$ cat src/rtl/mem_arbiter.sv
// Two-port round-robin arbiter sharing one single-ported 8-bit memory over a req/ack handshake.
// Build option: define MEM_ARB_TIMEOUT_EN to enable the TIMEOUT_CYCLES watchdog and the err outputs.
module mem_arbiter #(
  parameter int unsigned ADDR_W         = 16,
  parameter int unsigned TIMEOUT_CYCLES = 255
) (
  input  logic              i_clk,
  input  logic              i_rst,
  input  logic [ADDR_W-1:0] i_p0_addr,
  input  logic [7:0]        i_p0_wdata,
  input  logic              i_p0_read,
  input  logic              i_p0_write,
  input  logic [ADDR_W-1:0] i_p1_addr,
  input  logic [7:0]        i_p1_wdata,
  input  logic              i_p1_read,
  input  logic              i_p1_write,
  output logic [7:0]        o_p0_rdata,
  output logic [7:0]        o_p1_rdata,
  output logic              o_p0_done,
  output logic              o_p1_done,
  output logic              o_p0_err,
  output logic              o_p1_err,
  output logic [ADDR_W-1:0] o_mem_addr,
  output logic [7:0]        o_mem_wdata,
  output logic              o_mem_we,
  output logic              o_mem_req,
  input  logic              i_mem_ack,
  input  logic [7:0]        i_mem_rdata,
  output logic              o_busy
);
  localparam int unsigned DATA_W = 8;
  localparam int unsigned NPORT  = 2;

  typedef enum logic [1:0] {
    S_IDLE = 2'd0,
    S_BUSY = 2'd1,
    S_DONE = 2'd2
  } state_t;

  state_t                       state_q;
  logic [NPORT-1:0]             pend_q, pend_d;
  logic [NPORT-1:0]             strobe_c, wr_c, accept_c;
  logic [NPORT-1:0][ADDR_W-1:0] addr_in_c;
  logic [NPORT-1:0][DATA_W-1:0] wdata_in_c;
  logic [NPORT-1:0][ADDR_W-1:0] lat_addr_q;
  logic [NPORT-1:0][DATA_W-1:0] lat_wdata_q;
  logic [NPORT-1:0]             lat_we_q;
  logic                         last_q, win_q, grant_c;
  logic [NPORT-1:0][DATA_W-1:0] rdata_q;
  logic [NPORT-1:0]             done_q;
  logic [ADDR_W-1:0]            mem_addr_q;
  logic [DATA_W-1:0]            mem_wdata_q;
  logic                         mem_we_q, mem_req_q;
  logic                         expire_c;

  assign addr_in_c  = {i_p1_addr, i_p0_addr};
  assign wdata_in_c = {i_p1_wdata, i_p0_wdata};
  assign strobe_c   = {i_p1_read | i_p1_write, i_p0_read | i_p0_write};
  assign wr_c       = {i_p1_write, i_p0_write};

  // A strobe is dropped while its port is pending or is the one currently on the bus
  always_comb begin
    accept_c = '0;
    for (int n = 0; n < NPORT; n++) begin
      accept_c[n] = strobe_c[n] && !pend_q[n] && !((state_q == S_BUSY) && (win_q == 1'(n)));
    end
  end

  // Prefer the port that was not served last; otherwise the only one pending
  assign grant_c = pend_q[~last_q] ? ~last_q : last_q;

  always_comb begin
    pend_d = pend_q | accept_c;
    if ((state_q == S_IDLE) && (|pend_q)) begin
      pend_d[grant_c] = 1'b0;
    end
  end

`ifdef MEM_ARB_TIMEOUT_EN
  localparam int unsigned CNT_W = (TIMEOUT_CYCLES > 1) ? $clog2(TIMEOUT_CYCLES) : 1;
  logic [CNT_W-1:0] cnt_q;
  logic [NPORT-1:0] err_q;
  assign expire_c = (cnt_q == CNT_W'(TIMEOUT_CYCLES - 1));
  assign o_p0_err = err_q[0];
  assign o_p1_err = err_q[1];
`else
  // Watchdog compiled out: TIMEOUT_CYCLES is accepted but never expires
  assign expire_c = (TIMEOUT_CYCLES == 32'd0) && 1'b0;
  assign o_p0_err = 1'b0;
  assign o_p1_err = 1'b0;
`endif

  always_ff @(posedge i_clk or posedge i_rst) begin
    if (i_rst) begin
      state_q     <= S_IDLE;
      pend_q      <= '0;
      last_q      <= 1'b1;
      win_q       <= 1'b0;
      lat_addr_q  <= '0;
      lat_wdata_q <= '0;
      lat_we_q    <= '0;
      rdata_q     <= '0;
      done_q      <= '0;
      mem_addr_q  <= '0;
      mem_wdata_q <= '0;
      mem_we_q    <= 1'b0;
      mem_req_q   <= 1'b0;
`ifdef MEM_ARB_TIMEOUT_EN
      cnt_q       <= '0;
      err_q       <= '0;
`endif
    end else begin
      pend_q <= pend_d;
      done_q <= '0;
`ifdef MEM_ARB_TIMEOUT_EN
      err_q  <= '0;
`endif
      for (int n = 0; n < NPORT; n++) begin
        if (accept_c[n]) begin
          lat_addr_q[n]  <= addr_in_c[n];
          lat_wdata_q[n] <= wdata_in_c[n];
          lat_we_q[n]    <= wr_c[n];
        end
      end
      case (state_q)
        S_IDLE: begin
          if (|pend_q) begin
            win_q       <= grant_c;
            last_q      <= grant_c;
            mem_addr_q  <= lat_addr_q[grant_c];
            mem_wdata_q <= lat_wdata_q[grant_c];
            mem_we_q    <= lat_we_q[grant_c];
            mem_req_q   <= 1'b1;
            state_q     <= S_BUSY;
`ifdef MEM_ARB_TIMEOUT_EN
            cnt_q       <= '0;
`endif
          end
        end
        S_BUSY: begin
`ifdef MEM_ARB_TIMEOUT_EN
          cnt_q <= cnt_q + CNT_W'(1);
`endif
          if (i_mem_ack) begin
            mem_req_q <= 1'b0;
            if (!mem_we_q) begin
              rdata_q[win_q] <= i_mem_rdata;
            end
            done_q[win_q] <= 1'b1;
            state_q       <= S_DONE;
          end else if (expire_c) begin
            mem_req_q      <= 1'b0;
            rdata_q[win_q] <= 8'hFF;
            done_q[win_q]  <= 1'b1;
`ifdef MEM_ARB_TIMEOUT_EN
            err_q[win_q]   <= 1'b1;
`endif
            state_q        <= S_DONE;
          end
        end
        S_DONE:  state_q <= S_IDLE;
        default: state_q <= S_IDLE;
      endcase
    end
  end

  assign o_p0_rdata  = rdata_q[0];
  assign o_p1_rdata  = rdata_q[1];
  assign o_p0_done   = done_q[0];
  assign o_p1_done   = done_q[1];
  assign o_mem_addr  = mem_addr_q;
  assign o_mem_wdata = mem_wdata_q;
  assign o_mem_we    = mem_we_q;
  assign o_mem_req   = mem_req_q;
  assign o_busy      = (state_q == S_BUSY) || (|pend_q);

endmodule
$ cat config.mk
export PLATFORM = ihp-sg13g2
export DESIGN_NAME = mem_arbiter
export DESIGN_NICKNAME = d
export VERILOG_FILES = /design/src/rtl/mem_arbiter.sv
export SDC_FILE = /design/constraint.sdc
export NUM_CORES = 1
export LEC_CHECK = 0
export BUFFER_PORTS_ARGS = -buffer_cell sg13g2_buf_1
export CELL_PAD_IN_SITES_DETAIL_PLACEMENT = 1
export CELL_PAD_IN_SITES_GLOBAL_PLACEMENT = 2
export CORE_MARGIN = 30
export CORE_UTILIZATION = 41
export DETAILED_ROUTE_END_ITERATION = 8
export GPL_ROUTABILITY_DRIVEN = 0
export MAX_ROUTING_LAYER = Metal4
export PLACE_DENSITY = 0.91
export SYNTH_ARGS = -nofsm -noshare
export SYNTH_HDL_FRONTEND = slang
export SYNTH_SLANG_ARGS = --single-unit
export TNS_END_PERCENT = 20
$ cat constraint.sdc
create_clock -name i_clk -period 8.7 [get_ports i_clk]
set_input_delay 2.61 -clock i_clk [delete_from_list [all_inputs] [get_ports i_clk]]
set_output_delay 2.61 -clock i_clk [all_outputs]
set_load 0.1 [all_outputs]
==> results of run 1 <==
## Yosys cell counts
cell      number  area [sq um]
o21ai_1       28         254.0
or2_2          1         10.89
buf_1         21         152.4
tielo          1         7.258
nor3_2         2         32.66
nand4_1       50         544.3
a21o_1         2         25.40
nor2_1         4         29.03
mux2_1        65          1179
buf_2          4         36.29
a221oi_1       1         14.52
nand2b_1       4         36.29
nand3_1       27         244.9
inv_1          9         48.99
nor2b_1        2         18.14
nor2_2         1         10.89
nand3b_1       2         25.40
a21oi_1        3         27.22
nand2_2        1         10.89
a22oi_1        1         10.85
dfrbpq_1     100          4899
buf_8          4         94.35
buf_4          2         29.03
or2_1          1         9.072
nand2_1        2         14.52
and3_1         2         25.40
## power by group through the flow
stage,Sequential (mW),Combinational [mW],Clock [mW]
6_report,1.03,0.812,0.257
4_1_cts,1.03,0.821,0.262
3_3_place_gp,1.03,0.800,0
5_1_grt,1.05,0.870,0.276
2_1_floorplan,1.32,0.358,0
3_5_place_dp,1.04,0.817,0
## cell families after synthesis
logic type / count (synthesis) / share of synthesized area [%]
simple gates: 99 / 12.99
flops: 100 / 62.88
mux: 65 / 15.14
buf+inv: 40 / 4.634
compound gates: 35 / 4.261
other cells: 1 / 0.09315
## metal layers
| metal | part of all wire (%) | GRT usage, % | vias to the layer above |
|---|---|---|---|
| Metal5 | 0 | - | - |
| Metal1 | - | - | 1631 |
| Metal4 | 1.6 | 0.01133 | 0 |
| Metal3 | 45 | 9.894 | 46 |
| Metal2 | 53 | 15.37 | 1475 |
## registers in the layout, summed over array words and instances (netlist names)
name,cells
done_q,2
last_q,1
lat_addr_q,32
lat_wdata_q,16
lat_we_q,2
o_mem_addr,16
o_mem_req,1
o_mem_wdata,8
o_mem_we,1
o_p0_rdata,8
o_p1_rdata,8
pend_q,2
state_q,2
win_q,1
## final timing paths
check | start | end | slack, ps | depth (start not counted)
max | pend_q[0] | o_busy | 4930 | 3
min | lat_we_q[1] | lat_we_q[1] | 310 | 1
max reg2reg | win_q | lat_addr_q[3] | 7060 | 5
min reg2reg | lat_we_q[1] | lat_we_q[1] | 310 | 1
max in group asynchronous | i_rst | state_q[0] | 5190 | 6
min in group asynchronous | i_rst | lat_addr_q[25] | 2580 | 2
## critical path, cell delays in order, from the launching register on
cell,delay [ps]
dfrbpq_1,230
nor2_2,180
nand2_1,90
buf_1,310
## cell type report
cell class | instances | share of cell area (%)
clock buffer | 17 | 4.311
clock inverter | 12 | 0.7186
inverter | 9 | 0.5389
multi-input combinational | 199 | 27.76
sequential | 100 | 53.89
tie | 2 | 0.1597
timing repair buffer | 158 | 12.61
==> flow_summary.ini, run 1 <==
[clock_tree]
clock_path_buffers = 2
postCtsResizedCells = 0
cts_tree = built
cts_buffers = 17
root_buffer = buf_4
htreeDepth = 4
clock-sinks = 100
clk_latency_ps = 340
cts_hold_buf = 0
clk_pin_slew_ps = 40
postCtsSetupBuffers = 0

[worst_setup_path]
critical_path_arrival_ps = 1160
critPathRequiredTime_ps = 6090
critPathKind = flip-flop to output pin
start_kind = flip-flop
critPathCaptureType = output pin
crit_fanout = 7

[floorplan]
io_pins = 110
start_util_pct = 41.71
fp.dieW_um = 197.9
dieHeight_um = 197.9
core_sq_mm = 0.01868
num_rows = 36
die-area_sq_mm = 0.03914
n_tap_cell = 0

[power]
switchingPower_mw = 0.7775
swShare_pct = 37.13
power.internal_mw = 1.316
vdd_drop_max_mv = 1.299
clkPwrFrac_pct = 12.3
pwr-share-seq_pct = 49.0
finalPower_mw = 2.094
power.density_mw_per_mm2 = 230.4
combPwrFrac_pct = 38.8
p_leak_nw = 607.6

[hold_path]
holdCritPathClass = flip-flop to flip-flop

[drt]
antenna_left = 0
wl_metal4_um = 287
wire_per_inst_um = 35.62
vias_per_cell = 6.342
drc = 0
wl_metal2_um = 9407
dr_wl_metal3_um = 8010
drt_iter0_drc = 116
wl_um = 17710
vias = 3152
dr.pass1.iters = 4

[timing]
fin_tns_setup_ps = 0
final.period_utilization_pct = 43.36
setup_violations = 0
min_period_ps = 3772
hold_viol_final = 0
timing.fmax_mhz = 265.1
whs_ps = 310.5
drv_slew = 0
drv_fanout = 1
relSlewSlack_pct = 81.01
finClkSkew_ps = 1.844
rsz0062_at_grt = false
final.setup.worst_slack_ps = 4928
worst_pin_slew_ps = 476.2

[grt]
antenna_found_initial = 0
grt.overflow.total = 0
grt_max_degree = 17
grt_pass1_wl_um = 26780
track_usage_pct = 8.552
grt_pass1_vias = 3571

[cells_and_area]
drive_above_1_share_pct = 4.427
fin_cells = 497
final_cell_mix = 158 x buf_1, 100 x dfrbpq_1, 65 x mux2_1
syn2layout_area_growth_pct = 16.67
layout_commonest_cell = buf_1
fin_nets = 550
multi_input_area_sq_mm = 0.002524
fin_area_sq_mm = 0.009090
insertedDiodeCount = 0
utilization_pct = 48.66
n_fill_cell = 1209
ff_latch_area_sq_mm = 0.004899

[synth]
synth_cell_types = 26
synth_warnings = 1
ys_seq_elements = 100
syn-cell-area_sq_mm = 0.007791
synthesis.instances = 340
synth_area_per_cell_sq_um = 22.91
synth_seq_area_share_pct = 62.88

[place]
place_ws_ps = 4668
dpl.cell_count = 468
dp.final_hpwl_um = 14400
dpl_cell_area_sq_mm = 0.008633
port_buffers = 107

[flow_run]
max-cap-violations = 0

[outcome]
status = complete, but fails checks
violations = max-fanout violations
Note: power is estimated with default switching activity, not from simulation.
==> run 2: changes to the inputs <==
Settings changed: CORE_UTILIZATION 41 to 34, PLACE_DENSITY 0.91 to 0.8.
Clock period 8.7 ns to 3.15 ns, I/O delays scaled along.
==> run 2 against run 1 <==
Net effect: cell area is 3.9% higher; total power grew to 3.0 times the previous value; non-clock buffer count is 2 lower; largest cell class unchanged; the run still ends with max-fanout violations unresolved.
==> flow_summary.ini, run 2 (synthesis gave the netlist of run 1 again) <==
[power]
p_leak_nw = 818.6
power.density_mw_per_mm2 = 660.3
finalPower_mw = 6.236
vdd_drop_max_mv = 4.609

[drt]
antenna_left = 0
wl_um = 18100
drc = 0
vias = 3154
vias_per_cell = 6.372
drt_iter0_drc = 88
wire_per_inst_um = 36.57
dr.pass1.iters = 4

[timing]
final.period_utilization_pct = 65.82
relSlewSlack_pct = 79.96
drv_slew = 0
setup_violations = 0
drv_fanout = 1
min_period_ps = 2073
fin_tns_setup_ps = 0
timing.fmax_mhz = 482.3
finClkSkew_ps = 4.960
rsz0062_at_grt = false
hold_viol_final = 0
worst_pin_slew_ps = 502.5

[grt]
grt.overflow.total = 0
grt_pass1_wl_um = 27060
grt_max_degree = 17
grt_pass1_vias = 3647
antenna_found_initial = 0
track_usage_pct = 7.577

[cells_and_area]
syn2layout_area_growth_pct = 21.22
layout_commonest_cell = buf_1
largest_reg_flops = 32
multi_input_area_sq_mm = 0.002524
fin_nets = 548
drive_above_1_share_pct = 5.051
fin_area_sq_mm = 0.009444
final_cell_mix = 153 x buf_1, 100 x dfrbpq_1, 65 x mux2_1
n_fill_cell = 1457
insertedDiodeCount = 0
ff_latch_area_sq_mm = 0.004899
largest-register = lat_addr_q

[worst_setup_path]
critPathMaxStageDelay_ps = 310
crit_buf_inv = 1
worstPathCellList = nor2_2, nand2_1, buf_1
cp_slowest_cell = buf_1
cp.depth = 3
critPathRequiredTime_ps = 2200
path_delay_family = buffers and inverters
start_kind = flip-flop
reg2reg_depth = 7
critPathKind = flip-flop to output pin
crit_fanout = 8
critPathCaptureType = output pin
critical_path_arrival_ps = 1130

[flow_run]
max-cap-violations = 0

[outcome]
violations = max-fanout violations
status = complete, but fails checks

[floorplan]
core_sq_mm = 0.02222
fp.dieW_um = 211.4
die-area_sq_mm = 0.04468
io_pins = 110
start_util_pct = 35.06
n_tap_cell = 0
num_rows = 39
dieHeight_um = 211.4

[clock_tree]
cts_buffers = 17
cts_hold_buf = 0
clk_pin_slew_ps = 30
clock_path_buffers = 2
htreeDepth = 4
cts_tree = built
root_buffer = buf_8
postCtsSetupBuffers = 0
clock-sinks = 100
clk_latency_ps = 300
postCtsResizedCells = 0

[hold_path]
holdCritPathClass = flip-flop to flip-flop
min_path_cells = 2

[place]
dp.final_hpwl_um = 14680
dpl_cell_area_sq_mm = 0.008629
port_buffers = 107
-- run 2: where the power goes --
| group | switching [mW] | total, mW | internal (mW) |
|---|---|---|---|
| Clock | 0.386 | 1.16 | 0.771 |
| Sequential | 0.234 | 2.83 | 2.60 |
| Combinational | 1.60 | 2.24 | 0.649 |
-- run 2: area by class of cell --
cell class	instances	share of cell area, %
Inverter	9	0.5187
Clock buffer	17	7.935
Timing Repair Buffer	156	12.10
Multi-Input combinational cell	199	26.72
Tie cell	2	0.1537
Sequential cell	100	51.87
Clock inverter	12	0.6916
-- run 2: worst paths after layout --
kind	start	endpoint	slack (ps)
setup / recovery	pend_q[1]	o_busy	1080
hold / removal	o_mem_req	o_mem_req	300
setup reg to reg	state_q[0]	o_mem_addr[8]	1540
hold reg to reg	o_mem_req	o_mem_req	300
max in group asynchronous	i_rst	o_p1_rdata[3]	1450
min in group asynchronous	i_rst	o_mem_addr[12]	1010
-- run 2: tightest hold or removal path, cell delays in order, from the launching register on --
cell	delay, ps
dfrbpq_1	180
inv_1	40
o21ai_1	50
-- run 2: metal layers --
metal	share of wire [%]	routed length, um	up-vias	GRT usage [%]
Metal1	-	-	1632	-
Metal2	53	9611	1495	13.50
Metal3	45	8153	27	8.746
Metal4	1.9	338	0	0.1657
Metal5	0	0	-	-
-- run 2: through the flow --
| step | setup WS, ps | instances | utilization [%] | hold slack, ps |
|---|---|---|---|---|
| floorplan | 275.4 | 341 | - | 282.8 |
| detailed placement | 936.1 | 466 | 38.84 | 296.1 |
| CTS | 1042 | 495 | 42.50 | 305.0 |
| global route | 970.5 | 495 | 42.50 | 322.6 |
| finish | 1077 | 495 | 42.50 | 303.1 |
| global placement | 970.2 | 466 | 38.84 | 291.8 |
==> run 3: changes to the inputs <==
Settings changed: CORE_UTILIZATION 34 to 38, PLACE_DENSITY 0.8 to 0.85.
Clock period 3.15 ns to 2.15 ns, I/O delays scaled along.
==> run 3 against run 2 <==
Net effect: the run still ends with max-fanout violations unresolved; clock power is 44% higher; worst setup slack worse by 750 ps; global-route usage is 0.67 points higher; cell area is 0.69% higher; highest routed layer unchanged; critical endpoint unchanged; sequential power is 47% higher; combinational power is 49% higher; largest cell class unchanged.
==> flow_summary.ini, run 3 (synthesis gave the netlist of run 1 again) <==
[cells_and_area]
largest_reg_flops = 32
drive_above_1_share_pct = 5.400
fin_cells = 500
syn2layout_area_growth_pct = 22.05
final_cell_mix = 157 x buf_1, 100 x dfrbpq_1, 65 x mux2_1
fin_nets = 553
n_fill_cell = 1279
insertedDiodeCount = 0
layout_commonest_cell = buf_1
largest-register = lat_addr_q

[timing]
rsz0062_at_grt = false
drv_fanout = 1
worst_pin_slew_ps = 453.4
final.period_utilization_pct = 84.61
min_period_ps = 1819
finClkSkew_ps = 4.241
relSlewSlack_pct = 81.92
setup_violations = 0
fin_tns_setup_ps = 0
hold_viol_final = 0
drv_slew = 0
timing.fmax_mhz = 549.7

[drt]
vias_per_cell = 6.314
wl_um = 18070
dr.pass1.iters = 4
wire_per_inst_um = 36.13
vias = 3157
antenna_left = 0
drc = 0
drt_iter0_drc = 203

[worst_setup_path]
start_kind = flip-flop
worstReg2RegStart = win_q
cp-endpoint = o_busy
crit_fanout = 8
critPathRequiredTime_ps = 1500
reg2reg_depth = 5
critPathCaptureType = output pin
critical_path_arrival_ps = 1170
critPathKind = flip-flop to output pin
crit_start = pend_q[0]
rrSetupSlack_ps = 840
reg2reg_to = lat_addr_q[10]

[clock_tree]
postCtsResizedCells = 0
clk_latency_ps = 300
postCtsSetupBuffers = 0
cts_hold_buf = 0
clock-sinks = 100
root_buffer = buf_8
clk_pin_slew_ps = 30
clock_path_buffers = 2
cts_buffers = 17
htreeDepth = 4
cts_tree = built

[hold_path]
holdCritPathClass = flip-flop to flip-flop

[floorplan]
start_util_pct = 39.08
num_rows = 37
fp.dieW_um = 203.2
io_pins = 110
dieHeight_um = 203.2
core_sq_mm = 0.01994
n_tap_cell = 0
die-area_sq_mm = 0.04128

[place]
port_buffers = 107
dp.final_hpwl_um = 14730
dpl.cell_count = 471

[grt]
grt_pass1_wl_um = 27580
grt_max_degree = 17
grt.overflow.total = 0
track_usage_pct = 8.250
grt_pass1_vias = 3624
antenna_found_initial = 0

[flow_run]
max-cap-violations = 0

[power]
p_leak_nw = 670.0
vdd_drop_max_mv = 6.634
finalPower_mw = 9.157
power.density_mw_per_mm2 = 963.0

[outcome]
status = complete, but fails checks
violations = max-fanout violations
run 3: cell types whose count changed in the layout (fill, tap and decap cells not counted):
| cell | before | now |
|---|---|---|
| buf_1 | 153 | 157 |
| buf_2 | 2 | 0 |
| buf_4 | 1 | 3 |
| buf_8 | 1 | 2 |
| inv_1 | 21 | 20 |
| inv_2 | 0 | 1 |
run 3: where the power goes:
part	internal, mW	total (mW)	switching (mW)
Combinational	0.977	3.33	2.36
Sequential	3.81	4.15	0.343
Clock	1.13	1.67	0.542
run 3: stage by stage:
| step | hold slack [ps] | util, % | setup slack, ps | instance area [sq um] |
|---|---|---|---|---|
| after floorplan | 282.8 | - | 410.4 | 7800 |
| after global placement | 295.1 | 43.61 | 491.9 | 8695 |
| after detailed placement | 307.7 | 43.61 | 437.8 | 8695 |
| after CTS | 313.2 | 47.69 | 283.9 | 9509 |
| after global routing | 324.3 | 47.69 | 225.8 | 9509 |
| final | 310.4 | 47.69 | 330.9 | 9509 |
run 3: metal layers:
layer / vias up / global-route usage, % / routed length [um]
Metal1: 1640 / - / -
Metal2: 1474 / 13.86 / 9178
Metal3: 43 / 10.32 / 8654
Metal4: 0 / 0 / 235
Metal5: - / - / 0
run 3: cell type report:
| cell class | count | area, sq um | area share [%] |
|---|---|---|---|
| clock buffers | 17 | 749.3 | 7.880 |
| clock inverters | 12 | 65.32 | 0.6869 |
| inverters | 9 | 50.80 | 0.5342 |
| multi-input cells | 199 | 2524 | 26.54 |
| flip-flops and latches | 100 | 4899 | 51.52 |
| tie cells | 2 | 14.52 | 0.1526 |
| repair buffers | 161 | 1207 | 12.69 |
run 3: worst min path at each step:
stage	endpoint	slack [ps]	from	depth (start not counted)
after floorplan	last_q	280	last_q	2
after global placement	last_q	300	last_q	2
after detailed placement	o_mem_wdata[5]	310	lat_wdata_q[5]	2
after CTS	o_mem_wdata[5]	310	lat_wdata_q[5]	2
after global routing	lat_addr_q[7]	320	lat_addr_q[7]	1
final	o_mem_wdata[5]	310	lat_wdata_q[5]	2
run 3: worst max-delay path, cell delays in order, from the launching register on:
cell      delay [ps]
dfrbpq_1         240
buf_1            200
nor2_2           190
nand2_1          110
buf_8            130
